[src/rtl/multicycle_control_unit_if.sv]
// Bus between the multi-cycle control unit and the rest of the CPU.
// It carries the instruction opcode, the ALU zero flag and the switch/halt
// handshake into the controller, and all datapath strobes and status out.
//
// Modports:
//   master - the control unit (consumes opcode/alu_zero/in_valid/resume,
//            drives every control, status and handshake output)
//   slave  - the datapath / environment side (the reverse directions)
interface multicycle_control_unit_if #(
  parameter int OPCODE_W = 6,
  parameter int ALUOP_W  = 4,
  parameter int CNT_W    = 16
);

  logic [OPCODE_W-1:0] opcode;
  logic                alu_zero;
  logic                in_valid;
  logic                resume;

  logic                ir_write;
  logic                pc_write;
  logic                cu_writeReg;
  logic                cu_regDest;
  logic                cu_memtoReg;
  logic                cu_Jump;
  logic                cu_inSignal;
  logic                cu_aluScr;
  logic                cu_writeEnable;
  logic                cu_readEnable;
  logic                cu_Branch;
  logic                cu_hlt;
  logic                cu_reset;
  logic                cu_showDisplay;
  logic [ALUOP_W-1:0]  cu_aluOp;
  logic                in_ack;
  logic                illegal;
  logic [CNT_W-1:0]    retired;

  modport master (
    input  opcode, alu_zero, in_valid, resume,
    output ir_write, pc_write, cu_writeReg, cu_regDest, cu_memtoReg, cu_Jump,
           cu_inSignal, cu_aluScr, cu_writeEnable, cu_readEnable, cu_Branch,
           cu_hlt, cu_reset, cu_showDisplay, cu_aluOp, in_ack, illegal, retired
  );

  modport slave (
    output opcode, alu_zero, in_valid, resume,
    input  ir_write, pc_write, cu_writeReg, cu_regDest, cu_memtoReg, cu_Jump,
           cu_inSignal, cu_aluScr, cu_writeEnable, cu_readEnable, cu_Branch,
           cu_hlt, cu_reset, cu_showDisplay, cu_aluOp, in_ack, illegal, retired
  );

endinterface

[src/rtl/multicycle_control_unit.sv]
// Multi-cycle control unit. Each instruction walks FETCH -> DECODE ->
// EXECUTE -> (MEMORY | WAIT_IN) -> WRITEBACK, with HALT and SRESET as
// side exits from DECODE. Static datapath controls are decoded once from the
// opcode captured in FETCH and held in a register until the next FETCH, so
// no output has a combinational path from the opcode input.
//
// Ports:
//   clk    - rising-edge clock
//   reset  - synchronous, active-high reset
//   bus    - multicycle_control_unit_if.master: opcode, alu_zero, in_valid,
//            resume in; PC/IR/register/memory/I/O strobes, in_ack, sticky
//            illegal flag and retired-instruction count out
module multicycle_control_unit #(
  parameter int OPCODE_W = 6,
  parameter int ALUOP_W  = 4,
  parameter int MEM_WAIT = 1,
  parameter int CNT_W    = 16
) (
  input  logic                        clk,
  input  logic                        reset,
  multicycle_control_unit_if.master   bus
);

  typedef enum logic [2:0] {
    FETCH, DECODE, EXECUTE, MEMORY, WRITEBACK, WAIT_IN, HALT, SRESET
  } state_t;

  typedef struct packed {
    logic [ALUOP_W-1:0] alu_op;
    logic               reg_dest;
    logic               alu_src;
    logic               mem_to_reg;
    logic               in_signal;
    logic               writes_reg;
    logic               is_lw;
    logic               is_sw;
    logic               is_in;
    logic               is_beq;
    logic               is_bne;
    logic               is_jump;
    logic               is_out;
  } ctrl_t;

  localparam logic [OPCODE_W-1:0] OP_HALT   = OPCODE_W'(24);
  localparam logic [OPCODE_W-1:0] OP_SRESET = OPCODE_W'(25);
  localparam logic [3:0]          MEM_LAST  = 4'(MEM_WAIT);

  state_t              state_q, next_state;
  logic [OPCODE_W-1:0] op_q;
  ctrl_t               ctrl_q;
  logic [3:0]          mem_cnt_q;
  logic [CNT_W-1:0]    retired_q;
  logic                illegal_q;
  logic                mem_last;
  logic                exec_done;
  logic                pc_write_d;

  // Opcode to static-control decode. Anything without a table entry,
  // including halt, soft reset and illegal opcodes, decodes to all zeros,
  // which is what makes an illegal opcode behave as a NOP.
  function automatic ctrl_t decode_op(input logic [OPCODE_W-1:0] op);
    ctrl_t c;
    c = '0;
    case (32'(op))
      0:  begin c.alu_op = ALUOP_W'(1);  c.writes_reg = 1'b1; end
      1:  begin c.alu_op = ALUOP_W'(2);  c.writes_reg = 1'b1; end
      2:  begin c.alu_op = ALUOP_W'(5);  c.writes_reg = 1'b1; end
      3:  begin c.alu_op = ALUOP_W'(6);  c.writes_reg = 1'b1; end
      4:  begin c.alu_op = ALUOP_W'(7);  c.writes_reg = 1'b1; end
      5:  begin c.alu_op = ALUOP_W'(11); c.writes_reg = 1'b1; end
      6:  begin c.alu_op = ALUOP_W'(12); c.writes_reg = 1'b1; end
      7:  begin c.alu_op = ALUOP_W'(13); c.writes_reg = 1'b1; end
      8:  begin c.alu_op = ALUOP_W'(14); c.writes_reg = 1'b1; end
      9:  begin c.alu_op = ALUOP_W'(2);  c.is_beq = 1'b1; end
      10: begin c.alu_op = ALUOP_W'(2);  c.is_bne = 1'b1; end
      11: begin c.alu_op = ALUOP_W'(1);  c.reg_dest = 1'b1; c.alu_src = 1'b1; c.writes_reg = 1'b1; end
      12: begin c.alu_op = ALUOP_W'(2);  c.reg_dest = 1'b1; c.alu_src = 1'b1; c.writes_reg = 1'b1; end
      13: begin c.alu_op = ALUOP_W'(3);  c.reg_dest = 1'b1; c.writes_reg = 1'b1; end
      14: begin c.alu_op = ALUOP_W'(4);  c.reg_dest = 1'b1; c.writes_reg = 1'b1; end
      15: begin
        c.alu_op = ALUOP_W'(1); c.alu_src = 1'b1; c.mem_to_reg = 1'b1;
        c.writes_reg = 1'b1; c.is_lw = 1'b1;
      end
      16: begin c.alu_op = ALUOP_W'(1);  c.alu_src = 1'b1; c.is_sw = 1'b1; end
      17: begin c.alu_op = ALUOP_W'(8);  c.reg_dest = 1'b1; c.writes_reg = 1'b1; end
      18: begin c.alu_op = ALUOP_W'(9);  c.reg_dest = 1'b1; c.alu_src = 1'b1; c.writes_reg = 1'b1; end
      19: begin c.alu_op = ALUOP_W'(10); c.reg_dest = 1'b1; c.alu_src = 1'b1; c.writes_reg = 1'b1; end
      20: begin c.alu_op = ALUOP_W'(1);  c.reg_dest = 1'b1; c.alu_src = 1'b1; c.writes_reg = 1'b1; end
      21: begin
        c.alu_op = ALUOP_W'(1); c.alu_src = 1'b1; c.in_signal = 1'b1;
        c.writes_reg = 1'b1; c.is_in = 1'b1;
      end
      22: c.is_out  = 1'b1;
      23: c.is_jump = 1'b1;
      default: c = '0;
    endcase
    return c;
  endfunction

  // Shared conditions. Non-memory, non-writing instructions (branches, jump,
  // out, NOP) finish in EXECUTE; sw reuses WRITEBACK purely to update the
  // PC so its memory write and PC write never share a cycle.
  always_comb begin
    mem_last   = (mem_cnt_q == MEM_LAST);
    exec_done  = (state_q == EXECUTE) &&
                 !(ctrl_q.is_lw || ctrl_q.is_sw || ctrl_q.is_in || ctrl_q.writes_reg);
    pc_write_d = exec_done || (state_q == WRITEBACK) ||
                 ((state_q == HALT) && bus.resume);
  end

  // Next-state selection for the instruction sequencer.
  always_comb begin
    next_state = state_q;
    unique case (state_q)
      FETCH:     next_state = DECODE;
      DECODE: begin
        if (op_q == OP_HALT)        next_state = HALT;
        else if (op_q == OP_SRESET) next_state = SRESET;
        else                        next_state = EXECUTE;
      end
      EXECUTE: begin
        if (ctrl_q.is_lw || ctrl_q.is_sw) next_state = MEMORY;
        else if (ctrl_q.is_in)            next_state = WAIT_IN;
        else if (ctrl_q.writes_reg)       next_state = WRITEBACK;
        else                              next_state = FETCH;
      end
      MEMORY:    if (mem_last) next_state = WRITEBACK;
      WAIT_IN:   if (bus.in_valid) next_state = WRITEBACK;
      WRITEBACK: next_state = FETCH;
      HALT:      if (bus.resume) next_state = FETCH;
      SRESET:    next_state = FETCH;
      default:   next_state = FETCH;
    endcase
  end

  // Sequencer state, captured opcode and its decoded controls, memory wait
  // counter, sticky illegal flag and retired count. Controls are loaded when
  // leaving FETCH and cleared on every return to FETCH.
  always_ff @(posedge clk) begin
    if (reset) begin
      state_q   <= FETCH;
      op_q      <= '0;
      ctrl_q    <= '0;
      mem_cnt_q <= '0;
      retired_q <= '0;
      illegal_q <= 1'b0;
    end else begin
      state_q <= next_state;
      if (state_q == FETCH) begin
        op_q   <= bus.opcode;
        ctrl_q <= decode_op(bus.opcode);
      end else if (next_state == FETCH) begin
        ctrl_q <= '0;
      end
      mem_cnt_q <= (state_q == MEMORY) ? mem_cnt_q + 4'd1 : 4'd0;
      if ((state_q == DECODE) && (op_q > OP_SRESET)) illegal_q <= 1'b1;
      if (state_q == SRESET)  retired_q <= '0;
      else if (pc_write_d)    retired_q <= retired_q + CNT_W'(1);
    end
  end

  // Output drive. Everything except ir_write is forced low while reset is
  // high, so a store interrupted in its last MEMORY cycle never writes.
  always_comb begin
    bus.ir_write       = (state_q == FETCH);
    bus.pc_write       = 1'b0;
    bus.cu_writeReg    = 1'b0;
    bus.cu_regDest     = 1'b0;
    bus.cu_memtoReg    = 1'b0;
    bus.cu_Jump        = 1'b0;
    bus.cu_inSignal    = 1'b0;
    bus.cu_aluScr      = 1'b0;
    bus.cu_writeEnable = 1'b0;
    bus.cu_readEnable  = 1'b0;
    bus.cu_Branch      = 1'b0;
    bus.cu_hlt         = 1'b0;
    bus.cu_reset       = 1'b0;
    bus.cu_showDisplay = 1'b0;
    bus.cu_aluOp       = '0;
    bus.in_ack         = 1'b0;
    if (!reset) begin
      bus.pc_write       = pc_write_d;
      bus.cu_writeReg    = (state_q == WRITEBACK) && ctrl_q.writes_reg;
      bus.cu_regDest     = ctrl_q.reg_dest;
      bus.cu_memtoReg    = ctrl_q.mem_to_reg;
      bus.cu_inSignal    = ctrl_q.in_signal;
      bus.cu_aluScr      = ctrl_q.alu_src;
      bus.cu_aluOp       = ctrl_q.alu_op;
      bus.cu_Jump        = (state_q == EXECUTE) && ctrl_q.is_jump;
      bus.cu_showDisplay = (state_q == EXECUTE) && ctrl_q.is_out;
      bus.cu_Branch      = (state_q == EXECUTE) &&
                           ((ctrl_q.is_beq && bus.alu_zero) || (ctrl_q.is_bne && !bus.alu_zero));
      bus.cu_readEnable  = (state_q == MEMORY) && ctrl_q.is_lw;
      bus.cu_writeEnable = (state_q == MEMORY) && ctrl_q.is_sw && mem_last;
      bus.cu_hlt         = (state_q == HALT);
      bus.cu_reset       = (state_q == SRESET);
      bus.in_ack         = (state_q == WAIT_IN) && bus.in_valid;
    end
  end

  assign bus.illegal = illegal_q;
  assign bus.retired = retired_q;

endmodule

[src/flat_wrapper.sv]
// flat-port wrapper written by rule: the top's interface ports become plain ports
module multicycle_control_unit_flat 
#(
  parameter int OPCODE_W = 6,
  parameter int ALUOP_W  = 4,
  parameter int MEM_WAIT = 1,
  parameter int CNT_W    = 16
)
  (clk, reset, bus_opcode, bus_alu_zero, bus_in_valid, bus_resume, bus_ir_write, bus_pc_write, bus_cu_writeReg, bus_cu_regDest, bus_cu_memtoReg, bus_cu_Jump, bus_cu_inSignal, bus_cu_aluScr, bus_cu_writeEnable, bus_cu_readEnable, bus_cu_Branch, bus_cu_hlt, bus_cu_reset, bus_cu_showDisplay, bus_cu_aluOp, bus_in_ack, bus_illegal, bus_retired);
  multicycle_control_unit_if #(.OPCODE_W(OPCODE_W), .ALUOP_W(ALUOP_W), .CNT_W(CNT_W)) bus_i ();
  input  logic clk;
  input  logic reset;
  input wire logic [$bits(bus_i.opcode)-1:0] bus_opcode;
  input wire logic [$bits(bus_i.alu_zero)-1:0] bus_alu_zero;
  input wire logic [$bits(bus_i.in_valid)-1:0] bus_in_valid;
  input wire logic [$bits(bus_i.resume)-1:0] bus_resume;
  output wire logic [$bits(bus_i.ir_write)-1:0] bus_ir_write;
  output wire logic [$bits(bus_i.pc_write)-1:0] bus_pc_write;
  output wire logic [$bits(bus_i.cu_writeReg)-1:0] bus_cu_writeReg;
  output wire logic [$bits(bus_i.cu_regDest)-1:0] bus_cu_regDest;
  output wire logic [$bits(bus_i.cu_memtoReg)-1:0] bus_cu_memtoReg;
  output wire logic [$bits(bus_i.cu_Jump)-1:0] bus_cu_Jump;
  output wire logic [$bits(bus_i.cu_inSignal)-1:0] bus_cu_inSignal;
  output wire logic [$bits(bus_i.cu_aluScr)-1:0] bus_cu_aluScr;
  output wire logic [$bits(bus_i.cu_writeEnable)-1:0] bus_cu_writeEnable;
  output wire logic [$bits(bus_i.cu_readEnable)-1:0] bus_cu_readEnable;
  output wire logic [$bits(bus_i.cu_Branch)-1:0] bus_cu_Branch;
  output wire logic [$bits(bus_i.cu_hlt)-1:0] bus_cu_hlt;
  output wire logic [$bits(bus_i.cu_reset)-1:0] bus_cu_reset;
  output wire logic [$bits(bus_i.cu_showDisplay)-1:0] bus_cu_showDisplay;
  output wire logic [$bits(bus_i.cu_aluOp)-1:0] bus_cu_aluOp;
  output wire logic [$bits(bus_i.in_ack)-1:0] bus_in_ack;
  output wire logic [$bits(bus_i.illegal)-1:0] bus_illegal;
  output wire logic [$bits(bus_i.retired)-1:0] bus_retired;
  assign bus_i.opcode = bus_opcode;
  assign bus_i.alu_zero = bus_alu_zero;
  assign bus_i.in_valid = bus_in_valid;
  assign bus_i.resume = bus_resume;
  assign bus_ir_write = bus_i.ir_write;
  assign bus_pc_write = bus_i.pc_write;
  assign bus_cu_writeReg = bus_i.cu_writeReg;
  assign bus_cu_regDest = bus_i.cu_regDest;
  assign bus_cu_memtoReg = bus_i.cu_memtoReg;
  assign bus_cu_Jump = bus_i.cu_Jump;
  assign bus_cu_inSignal = bus_i.cu_inSignal;
  assign bus_cu_aluScr = bus_i.cu_aluScr;
  assign bus_cu_writeEnable = bus_i.cu_writeEnable;
  assign bus_cu_readEnable = bus_i.cu_readEnable;
  assign bus_cu_Branch = bus_i.cu_Branch;
  assign bus_cu_hlt = bus_i.cu_hlt;
  assign bus_cu_reset = bus_i.cu_reset;
  assign bus_cu_showDisplay = bus_i.cu_showDisplay;
  assign bus_cu_aluOp = bus_i.cu_aluOp;
  assign bus_in_ack = bus_i.in_ack;
  assign bus_illegal = bus_i.illegal;
  assign bus_retired = bus_i.retired;
  multicycle_control_unit #(.OPCODE_W(OPCODE_W), .ALUOP_W(ALUOP_W), .MEM_WAIT(MEM_WAIT), .CNT_W(CNT_W)) u_core (.clk(clk), .reset(reset), .bus(bus_i));
endmodule
[config.mk]
export PLATFORM = asap7
export DESIGN_NAME = multicycle_control_unit_flat
export DESIGN_NICKNAME = d
export VERILOG_FILES = /design/src/rtl/multicycle_control_unit_if.sv /design/src/rtl/multicycle_control_unit.sv /design/src/flat_wrapper.sv
export SDC_FILE = /design/constraint.sdc
export NUM_CORES = 1
export LEC_CHECK = 0
export BUFFER_PORTS_ARGS = -buffer_cell BUFx2_ASAP7_75t_R
export CORE_AREA = 1.2 1.2 10.4 8.8
export CORNER = BC
export CTS_BUF_LIST = BUFx2_ASAP7_75t_R
export DETAILED_ROUTE_END_ITERATION = 6
export DIE_AREA = 0 0 11.6 10
export MAX_ROUTING_LAYER = M5
export PLACE_DENSITY = 0.79
export SETUP_SLACK_MARGIN = 2.0
export SYNTH_ARGS = -nofsm -noshare
export SYNTH_HDL_FRONTEND = slang
export SYNTH_SLANG_ARGS = --single-unit
[constraint.sdc]
# times in ps, capacitances in fF
create_clock -name clk -period 310 [get_ports clk]
set_input_delay 62 -clock clk [delete_from_list [all_inputs] [get_ports clk]]
set_output_delay 62 -clock clk [all_outputs]
set_load 2 [all_outputs]
==> impl_metrics.env, run 1 <==
export IMPL_run_status="finished clean"
export IMPL_hold_buffers=0
export IMPL_critPathArrivalTime_ps=222
export IMPL_dr_wl_m3_um=332
export IMPL_netlist_instances=301
export IMPL_hold_slack_ps=39.6
export IMPL_synth_warnings=1
export IMPL_power_leakage_nw=25.4
export IMPL_minimum_clock_period_after_layout_ps=284
export IMPL_drv_cap=0
export IMPL_postCtsResizedCells=0
export IMPL_fp_dieArea_um2=116
export IMPL_grt_first_pass_wirelength_mm=1.17
export IMPL_detailedRoute_firstIterationViolations=70
export IMPL_critical_path_startpoint="u_core.state_q[2]"
export IMPL_clock_latency_ps=41
export IMPL_die_w_um=11.6
export IMPL_yosys_register_bits=44
export IMPL_route_detailed_drc=0
export IMPL_overflow=0
export IMPL_finalClockSkew_ps=3.88
export IMPL_multiInputGateArea_um2=21.2
export IMPL_timing_hold_violations_final=0
export IMPL_seq_power_share=0.555
export IMPL_dp_worst_setup_slack_ps=72.6
export IMPL_place_detailed_hpwl_um=539
export IMPL_power_density_cell_area_nw_per_um2=10400
export IMPL_startpoint_type="flop"
export IMPL_dieHeight_um=10
export IMPL_min_delay_start="reset"
export IMPL_classification_of_the_worst_setup_path="flop to output port"
export IMPL_port_buffers=46
export IMPL_critical_path_max_fanout=8
export IMPL_setup_tns_ps=0
export IMPL_synth_most_common_cell="DFFHQNx1_ASAP7_75t_R"
export IMPL_min_path_type="input pin to flop"
export IMPL_setup_violations_final=0
export IMPL_via_count_of_the_first_global_routing_pass=2580
export IMPL_worstPathRequired_ps=248
export IMPL_power_switching_share=0.315
export IMPL_m2_layer_wirelength_in_the_final_routing_um=285
export IMPL_end_kind="output port"
export IMPL_final_seq_area_um2=12.8
export IMPL_avgViaCountPerCell=7.13
export IMPL_floorplan_rows=27
export IMPL_synth_seq_area_share=0.344
export IMPL_cts_made_buffers=5
export IMPL_fin_cells=394
export IMPL_ios=47
export IMPL_syn_cell_area_um2=37.3
export IMPL_drt_pass1_iter_count=4
export IMPL_pwr_share_comb=0.223
export IMPL_ys_top_cells_by_area="DFFHQNx1_ASAP7_75t_R (34%), AND2x2_ASAP7_75t_R (4.5%), INVx1_ASAP7_75t_R (4.3%), AND3x1_ASAP7_75t_R (4.2%), NOR2x1_ASAP7_75t_R (4.2%)"
export IMPL_setup_repair_after_global_routing_missed_its_margin="no"
export IMPL_n_fill_cell=347
export IMPL_syn_mean_instance_area_um2=0.124
export IMPL_wire_per_inst_um=1.79
export IMPL_cts_sinks=44
export IMPL_drv_slew=0
export IMPL_worst_slew_pin_transition_ps=97.8
export IMPL_crit_chain="INVx2 > OR3x1 > OR2x2 > INVx1 > OA211x2 > BUFx2"
export IMPL_start_util=0.560
export IMPL_netSwitchingPower_uw=137
export IMPL_gp_congestion=0.580
export IMPL_root_buffer="BUFx2_ASAP7_75t_R"
export IMPL_post_synth_most_frequent_cells="DFFHQNx1_ASAP7_75t_R (44), INVx1_ASAP7_75t_R (37), AND2x2_ASAP7_75t_R (19)"
export IMPL_clock_tree_htree_level_count=2
export IMPL_path_delay_family="flip-flops"
export IMPL_grt_max_degree=23
export IMPL_n_antenna_cell=0
export IMPL_ir_drop_mv=2.74
export IMPL_placeableCoreArea_um2=66.5
export IMPL_nets=350
export IMPL_synthDistinctLibCells=35
export IMPL_slowest_delay_ps=65
export IMPL_flow_area_growth_from_synthesis_pct=11.4
export IMPL_synth_top_flop_cell="DFFHQNx1_ASAP7_75t_R"
export IMPL_synth_top_cell_area_share=0.344
export IMPL_vias=2811
export IMPL_yosysTopAreaCell="DFFHQNx1_ASAP7_75t_R"
export IMPL_timing_max_slew_rel_slack=0.694
export IMPL_tritoncts="built"
export IMPL_post_place_cells=386
export IMPL_max_clock_freq_ghz=3.52
export IMPL_critPathSlowestCell="DFFHQNx1_ASAP7_75t_R"
export IMPL_layout_setup_ws_ps=26.3
export IMPL_power_clock_fraction=0.222
export IMPL_post_cts_setup_buffers=0
export IMPL_worstReg2RegStart="u_core.state_q[2]"
export IMPL_routed_wl_um=704
export IMPL_synth_async_sr_flop_share=0
export IMPL_postRouteAntennaNets=0
export IMPL_critical_path_buf_inv_count=3
export IMPL_clkTransAtPathRegs_ps=29
export IMPL_layout_drive_gt1_share=0.353
export IMPL_grtUsageTotal=0.0982
export IMPL_finalCritPeriodShare=0.915
export IMPL_synthesis_nets=312
export IMPL_ctsLongestPathBuffers=2
export IMPL_route_m4_wl_um=60
export IMPL_internal_power_uw=297
## flip-flops by register name, indices dropped and copies added (netlist names)
name	cells
u_core.bus.illegal	1
u_core.ctrl_q	14
u_core.op_q	6
u_core.state_q	3
u_core.bus.retired	16
u_core.mem_cnt_q	4
## routing by layer
layer	track usage	vias up	part of all wire
M6	-	0	0
M3	0.144	161	0.47
M7	-	-	0
M2	0.181	1482	0.40
M4	0.0220	31	0.085
M5	0.0209	0	0.037
M1	-	1137	-
## power by group through the flow
stage / clock network [mW] / logic, mW / registers, mW
2_1_floorplan: 0 / 0.0911 / 0.244
3_3_place_gp: 0 / 0.0955 / 0.249
3_5_place_dp: 0 / 0.0959 / 0.249
4_1_cts: 0.0962 / 0.0962 / 0.241
5_1_grt: 0.102 / 0.101 / 0.242
6_report: 0.0963 / 0.0965 / 0.241
## worst reg2reg max path, stage by stage, from the launching register on
cell                  delay, ps
DFFHQNx1_ASAP7_75t_R         63
BUFx3_ASAP7_75t_R            30
OR3x1_ASAP7_75t_R            31
AO21x1_ASAP7_75t_R           53
OR3x1_ASAP7_75t_R            35
AOI221x1_ASAP7_75t_R         12
## area by class of cell
cell class | count | share of cell area
Tap cell | 54 | 0.0379
Clock buffer | 5 | 0.00878
Timing Repair Buffer | 49 | 0.0871
Clock inverter | 3 | 0.00422
Sequential cell | 44 | 0.309
Inverter | 39 | 0.0418
Multi-Input combinational cell | 200 | 0.511
## layout by cell type, fill, tap and decap left out, types with 2 or more instances in the layout
cell                  synthesis  final
NOR2x2_ASAP7_75t_R            2      2
AND2x4_ASAP7_75t_R            2      2
XOR2x2_ASAP7_75t_R            2      2
NAND3x1_ASAP7_75t_R           2      2
OAI22x1_ASAP7_75t_R           3      3
DFFHQNx1_ASAP7_75t_R         44     44
AOI221x1_ASAP7_75t_R          2      2
OR2x2_ASAP7_75t_R             6      6
NAND2x1_ASAP7_75t_R          13     13
AOI21x1_ASAP7_75t_R           3      3
XNOR2x2_ASAP7_75t_R           6      6
OAI21x1_ASAP7_75t_R          13     13
NOR2x1_ASAP7_75t_R           18     18
AO221x1_ASAP7_75t_R           5      5
INVx2_ASAP7_75t_R             2      5
OR5x1_ASAP7_75t_R             2      2
AND2x2_ASAP7_75t_R           19     19
INVx1_ASAP7_75t_R            37     37
BUFx3_ASAP7_75t_R             2      3
AND5x1_ASAP7_75t_R            4      4
AND4x1_ASAP7_75t_R            5      5
BUFx2_ASAP7_75t_R            14     51
OA21x2_ASAP7_75t_R            9      9
OR4x1_ASAP7_75t_R            10     10
AOI211x1_ASAP7_75t_R          2      2
AND3x1_ASAP7_75t_R           18     18
AO32x1_ASAP7_75t_R           11     11
OR3x1_ASAP7_75t_R            17     17
OA211x2_ASAP7_75t_R          12     12
AO21x1_ASAP7_75t_R           10     10
## per-stage QoR
| stage | total power [mW] | instance area, um^2 | util |
|---|---|---|---|
| after floorplan | 0.335 | 37.3 | - |
| final | 0.433 | 41.5 | 0.624 |
| after global routing | 0.445 | 41.5 | 0.624 |
| after detailed placement | 0.345 | 41.0 | 0.616 |
| after global placement | 0.345 | 41.0 | 0.616 |
| after CTS | 0.433 | 41.5 | 0.624 |
## cell families (layout without fill, tap and decap cells)
group,Yosys count,in the layout,synth area share
DFF,44,44,0.344
xor gates and xnor gates,8,8,0.0344
AOI/OAI and AO/OA,72,72,0.230
buffers and inverters,57,96,0.0865
and+or+nand+nor,120,120,0.305
## final timing paths
check	end	depth (start not counted)	slack (ps)
worst min-delay path	u_core.bus.retired[10]	2	40
worst min register to register	u_core.bus.illegal	2	48
worst max register to register	u_core.bus.retired[10]	5	75
worst max-delay path	bus_cu_Branch	6	26
Note: power is estimated with default switching activity, not from simulation.
==> run 2: changes to the inputs <==
--- a/config.mk
+++ b/config.mk
@@ -6,11 +6,11 @@
 export NUM_CORES = 1
 export LEC_CHECK = 0
 export BUFFER_PORTS_ARGS = -buffer_cell BUFx2_ASAP7_75t_R
-export CORE_AREA = 1.2 1.2 10.4 8.8
+export CORE_AREA = 1.2 1.2 9.9 9.2
 export CORNER = BC
 export CTS_BUF_LIST = BUFx2_ASAP7_75t_R
 export DETAILED_ROUTE_END_ITERATION = 6
-export DIE_AREA = 0 0 11.6 10
+export DIE_AREA = 0 0 11.1 10.4
 export MAX_ROUTING_LAYER = M5
 export PLACE_DENSITY = 0.79
 export SETUP_SLACK_MARGIN = 2.0
==> run 2 against run 1 <==
  * Sequential cell count unchanged
  * Cell count increased by 1.0%
  * Combinational power decreased by 0.7%
  * Clock-buffer cell count increased by 1
  * First-iteration DRC count increased by 23%
  * Power increased by 0.54%
  * Worst setup slack got worse by 4.1 ps
  * Sequential power about the same
  * Highest routed layer unchanged
==> impl_metrics.env, run 2 (synthesized netlist as in run 1, its figures left out) <==
export IMPL_die_w_um=11.1
export IMPL_grtUsageTotal=0.0919
export IMPL_dp_worst_setup_slack_ps=70.5
export IMPL_cts_sinks=44
export IMPL_tritoncts="built"
export IMPL_largest_reg_flops=16
export IMPL_n_fill_cell=384
export IMPL_grt_first_pass_wirelength_mm=1.11
export IMPL_post_cts_setup_buffers=0
export IMPL_place_detailed_hpwl_um=529
export IMPL_layout_cells_most_common_list="BUFx2_ASAP7_75t_R (52), DFFHQNx1_ASAP7_75t_R (44), INVx1_ASAP7_75t_R (37), AND2x2_ASAP7_75t_R (19)"
export IMPL_setup_worst_path_end="bus_cu_Branch"
export IMPL_power_leakage_nw=25.5
export IMPL_drv_cap=0
export IMPL_finalCritPeriodShare=0.928
export IMPL_fp_dieArea_um2=115
export IMPL_timing_max_slew_rel_slack=0.697
export IMPL_setup_tns_ps=0
export IMPL_critical_path_buf_inv_count=3
export IMPL_flow_area_growth_from_synthesis_pct=11.8
export IMPL_critPathArrivalTime_ps=226
export IMPL_vias=2810
export IMPL_clock_tree_htree_level_count=2
export IMPL_worst_hold_path_num_cells=2
export IMPL_drv_slew=0
export IMPL_ir_drop_mv=3.37
export IMPL_classification_of_the_worst_setup_path="flop to output port"
export IMPL_startpoint_type="flop"
export IMPL_end_kind="output port"
export IMPL_crit_chain="INVx2 > OR3x1 > OR2x2 > INVx1 > OA211x2 > BUFx2"
export IMPL_path_delay_family="flip-flops"
export IMPL_layout_setup_ws_ps=22.2
export IMPL_worst_r2r_cell_count=5
export IMPL_placeableCoreArea_um2=67.7
export IMPL_run_status="finished clean"
export IMPL_drt_pass1_iter_count=4
export IMPL_n_antenna_cell=0
export IMPL_root_buffer="BUFx2_ASAP7_75t_R"
export IMPL_setup_violations_final=0
export IMPL_clkTransAtPathRegs_ps=31
export IMPL_slowest_delay_ps=69
export IMPL_detailedRoute_firstIterationViolations=86
export IMPL_hold_buffers=0
export IMPL_routed_wl_um=678
export IMPL_power_uw=436
export IMPL_floorplan_rows=29
export IMPL_gp_congestion=0.677
export IMPL_clock_latency_ps=41
export IMPL_power_density_cell_area_nw_per_um2=10500
export IMPL_grt_max_degree=23
export IMPL_nets=350
export IMPL_ctsLongestPathBuffers=2
export IMPL_worstReg2RegStart="u_core.state_q[1]"
export IMPL_layout_commonest_cell="BUFx2_ASAP7_75t_R"
export IMPL_min_path_type="input pin to flop"
export IMPL_critical_path_max_fanout=9
export IMPL_setup_repair_after_global_routing_missed_its_margin="no"
export IMPL_route_detailed_drc=0
export IMPL_avgViaCountPerCell=7.06
export IMPL_path_depth=6
export IMPL_cts_made_buffers=5
export IMPL_reg2reg_to="u_core.ctrl_q[7]"
export IMPL_postRouteAntennaNets=0
export IMPL_critPathSlowestCell="DFFHQNx1_ASAP7_75t_R"
export IMPL_worst_r2r_setup_slack_ps=72
export IMPL_finalClockSkew_ps=3.65
export IMPL_wire_per_inst_um=1.70
export IMPL_critical_path_startpoint="u_core.state_q[2]"
export IMPL_start_util=0.551
export IMPL_worst_slew_pin_transition_ps=96.8
export IMPL_postCtsResizedCells=0
export IMPL_dieHeight_um=10.4
export IMPL_hold_slack_ps=40.0
export IMPL_overflow=0
export IMPL_port_buffers=46
export IMPL_timing_hold_violations_final=0
export IMPL_ios=47
export IMPL_postLayoutCoreUtil=0.616
export IMPL_min_delay_start="reset"
export IMPL_minimum_clock_period_after_layout_ps=288
export IMPL_worstPathRequired_ps=248
export IMPL_via_count_of_the_first_global_routing_pass=2518
export IMPL_max_clock_freq_ghz=3.47
export IMPL_layout_drive_gt1_share=0.353
[run 2: how the worst min path moves through the flow]
stage          slack, ps                     end
6_report              40  u_core.bus.retired[10]
5_1_grt               40  u_core.bus.retired[10]
4_1_cts               40  u_core.bus.retired[10]
3_5_place_dp          47        u_core.ctrl_q[2]
3_3_place_gp          46        u_core.ctrl_q[2]
2_1_floorplan         45        u_core.ctrl_q[2]
[run 2: power by group]
part           switching, mW  internal, mW  total [mW]
logic                 0.0528        0.0430      0.0958
clock network         0.0703        0.0290      0.0993
registers             0.0122         0.228       0.241
total                  0.135         0.300       0.436
[run 2: area by class of cell]
class	count	area, um^2	share of cell area
Timing Repair Buffer	49	3.62	0.0868
Sequential cell	44	12.8	0.308
Clock buffer	6	0.437	0.0105
Clock inverter	2	0.131	0.00315
Tap cell	58	1.69	0.0406
Inverter	39	1.74	0.0417
Multi-Input combinational cell	200	21.2	0.509
[run 2: layer usage]
metal  up-vias  track usage  wire length (um)
M4          36       0.0205                62
M2        1451        0.168               274
M6           0            -                 0
M7           -            -                 0
M3         186        0.133               312
M5           0       0.0233                29
M1        1137            -                 -
[run 2: stage by stage]
stage | instances | instance area [um^2]
6_report | 398 | 41.6
5_1_grt | 398 | 41.6
4_1_cts | 398 | 41.6
3_5_place_dp | 390 | 41.1
3_3_place_gp | 390 | 41.1
2_1_floorplan | 301 | 37.3
==> run 3: changes to the inputs <==
--- a/config.mk
+++ b/config.mk
@@ -5,14 +5,15 @@
 export SDC_FILE = /design/constraint.sdc
 export NUM_CORES = 1
 export LEC_CHECK = 0
+export ABC_AREA = 1
 export BUFFER_PORTS_ARGS = -buffer_cell BUFx2_ASAP7_75t_R
-export CORE_AREA = 1.2 1.2 9.9 9.2
+export CORE_AREA = 1.2 1.2 10.5 9.8
 export CORNER = BC
 export CTS_BUF_LIST = BUFx2_ASAP7_75t_R
 export DETAILED_ROUTE_END_ITERATION = 6
-export DIE_AREA = 0 0 11.1 10.4
+export DIE_AREA = 0 0 11.7 11
 export MAX_ROUTING_LAYER = M5
-export PLACE_DENSITY = 0.79
+export PLACE_DENSITY = 0.78
 export SETUP_SLACK_MARGIN = 2.0
 export SYNTH_ARGS = -nofsm -noshare
 export SYNTH_HDL_FRONTEND = slang
==> run 3 against run 2 <==
  * Cell count grew 20%
  * Clock power hardly changed
  * Worst setup slack got worse by 7.9 ps
  * Routed wire length up 10%
==> impl_metrics.env, run 3 <==
export IMPL_ir_drop_mv=2.87
export IMPL_n_fill_cell=448
export IMPL_critPathArrivalTime_ps=234
export IMPL_end_kind="output port"
export IMPL_root_buffer="BUFx2_ASAP7_75t_R"
export IMPL_power_density_cell_area_nw_per_um2=9390
export IMPL_via_count_of_the_first_global_routing_pass=2770
export IMPL_drv_cap=0
export IMPL_start_util=0.554
export IMPL_synth_async_sr_flop_share=0
export IMPL_netlist_instances=373
export IMPL_ys_top_cells_by_area="DFFHQNx1_ASAP7_75t_R (30%), NAND2x1_ASAP7_75t_R (12%), NOR2x1_ASAP7_75t_R (11%), OAI21x1_ASAP7_75t_R (8.7%), AOI21x1_ASAP7_75t_R (6.3%)"
export IMPL_wire_per_inst_um=1.56
export IMPL_drt_pass1_iter_count=2
export IMPL_post_place_cells=471
export IMPL_timing_max_slew_rel_slack=0.659
export IMPL_tritoncts="built"
export IMPL_yosys_register_bits=44
export IMPL_synthesis_nets=384
export IMPL_startpoint_type="flop"
export IMPL_yosysTopAreaCell="DFFHQNx1_ASAP7_75t_R"
export IMPL_floorplan_rows=31
export IMPL_cts_made_buffers=5
export IMPL_critical_path_max_fanout=12
export IMPL_largest_reg_flops=16
export IMPL_flow_area_growth_from_synthesis_pct=10.7
export IMPL_ios=47
export IMPL_avgViaCountPerCell=6.11
export IMPL_worst_slew_pin_transition_ps=109
export IMPL_critical_path_startpoint="u_core.state_q[2]"
export IMPL_setup_repair_after_global_routing_missed_its_margin="no"
export IMPL_syn_cell_area_um2=42.8
export IMPL_pwr_share_comb=0.238
export IMPL_clkTransAtPathRegs_ps=31
export IMPL_synth_top_flop_cell="DFFHQNx1_ASAP7_75t_R"
export IMPL_clock_tree_htree_level_count=2
export IMPL_grtUsageTotal=0.0943
export IMPL_clock_latency_ps=40
export IMPL_ctsLongestPathBuffers=2
export IMPL_netSwitchingPower_uw=153
export IMPL_post_synth_most_frequent_cells="INVx1_ASAP7_75t_R (58), NAND2x1_ASAP7_75t_R (58), NOR2x1_ASAP7_75t_R (56)"
export IMPL_worstPathRequired_ps=248
export IMPL_min_path_type="input pin to flop"
export IMPL_setup_violations_final=0
export IMPL_nets=427
export IMPL_grt_first_pass_wirelength_mm=1.25
export IMPL_detailedRoute_firstIterationViolations=39
export IMPL_power_leakage_nw=28.6
export IMPL_fin_cells=479
export IMPL_place_detailed_hpwl_um=614
export IMPL_multiInputGateArea_um2=25.5
export IMPL_layout_drive_gt1_share=0.249
export IMPL_overflow=0
export IMPL_n_antenna_cell=0
export IMPL_drv_slew=0
export IMPL_dieHeight_um=11
export IMPL_power_clock_fraction=0.227
export IMPL_setup_tns_ps=0
export IMPL_min_delay_start="reset"
export IMPL_route_detailed_drc=0
export IMPL_seq_power_share=0.536
export IMPL_finalCritPeriodShare=0.954
export IMPL_finalClockSkew_ps=3.51
export IMPL_minimum_clock_period_after_layout_ps=296
export IMPL_timing_hold_violations_final=0
export IMPL_final_seq_area_um2=12.8
export IMPL_fp_dieArea_um2=129
export IMPL_synth_warnings=1
export IMPL_worstReg2RegStart="u_core.state_q[2]"
export IMPL_internal_power_uw=292
export IMPL_worst_r2r_setup_slack_ps=68
export IMPL_max_clock_freq_ghz=3.38
export IMPL_vias=2925
export IMPL_classification_of_the_worst_setup_path="flop to output port"
export IMPL_synthDistinctLibCells=30
export IMPL_die_w_um=11.7
export IMPL_port_buffers=46
export IMPL_routed_wl_um=747
export IMPL_hold_buffers=0
export IMPL_run_status="finished clean"
export IMPL_power_switching_share=0.344
export IMPL_gp_congestion=0.652
export IMPL_cts_sinks=44
export IMPL_grt_max_degree=19
export IMPL_synth_top_cell_area_share=0.300
export IMPL_postRouteAntennaNets=0
export IMPL_syn_mean_instance_area_um2=0.115
export IMPL_post_cts_setup_buffers=0
export IMPL_placeableCoreArea_um2=77.3
export IMPL_postCtsResizedCells=0
export IMPL_synth_seq_area_share=0.300
export IMPL_layout_cells_most_common_list="INVx1_ASAP7_75t_R (58), NAND2x1_ASAP7_75t_R (58), NOR2x1_ASAP7_75t_R (56), BUFx2_ASAP7_75t_R (52), DFFHQNx1_ASAP7_75t_R (44)"
-- run 3: cell types whose count changed after synthesis, sizes merged, moves of 6 or more --
cell	previous run	this run
NAND2	13	61
AOI21	3	23
INV	39	65
NOR2	20	59
XNOR2	6	0
OR4	10	3
AND2	21	15
AO32	11	0
OAI21	13	32
OR3	17	0
-- run 3: power by group through the flow --
stage	Combinational [mW]	Clock, mW	Sequential, mW
5_1_grt	0.111	0.107	0.239
3_5_place_dp	0.106	0	0.247
6_report	0.106	0.101	0.238
2_1_floorplan	0.102	0	0.243
3_3_place_gp	0.105	0	0.247
4_1_cts	0.106	0.102	0.238
-- run 3: worst paths after layout --
check	to	depth (start not counted)
worst min register to register	u_core.ctrl_q[2]	1
worst max register to register	u_core.ctrl_q[5]	5
worst max-delay path	bus_pc_write	5
worst min-delay path	u_core.ctrl_q[1]	2
-- run 3: worst max-delay path, stage by stage (launching register included) --
cell                  delay [ps]
DFFHQNx1_ASAP7_75t_R          76
NAND3x2_ASAP7_75t_R           40
NOR2x2_ASAP7_75t_R            18
NOR2x2_ASAP7_75t_R            27
NOR2x1_ASAP7_75t_R            12
BUFx2_ASAP7_75t_R             18
-- run 3: layout make-up --
class                           instances  share of cell area
Clock buffer                            6             0.00923
Clock inverter                          2             0.00277
Inverter                               65              0.0643
Multi-Input combinational cell        251               0.538
Sequential cell                        44               0.271
Tap cell                               62              0.0382
Timing Repair Buffer                   49              0.0763
-- run 3: cell families after synthesis --
family	Yosys count	share of synthesized area
and+or+nand+nor	170	0.378
buffers and inverters	78	0.104
AOI/OAI and AO/OA	79	0.211
xor gates and xnor gates	2	0.00750
DFF	44	0.300
-- run 3: layer usage --
| metal | global-route usage | vias up | routed length (um) |
|---|---|---|---|
| M7 | - | - | 0 |
| M2 | 0.175 | 1540 | 327 |
| M1 | - | 1251 | - |
| M4 | 0.0168 | 28 | 48 |
| M6 | - | 0 | 0 |
| M5 | 0.0188 | 0 | 21 |
| M3 | 0.141 | 106 | 349 |
-- run 3: metrics by stage --
step            util  hold slack [ps]  total power [mW]  worst slack, ps  area (um^2)
2_1_floorplan      -             35.2             0.345             90.7         42.8
3_3_place_gp   0.606             36.1             0.352             63.4         46.8
3_5_place_dp   0.606             36.3             0.353             62.3         46.8
4_1_cts        0.613             33.8             0.446             14.5         47.4
5_1_grt        0.613             33.3             0.457             5.23         47.4
6_report       0.613             34.8             0.445             14.3         47.4
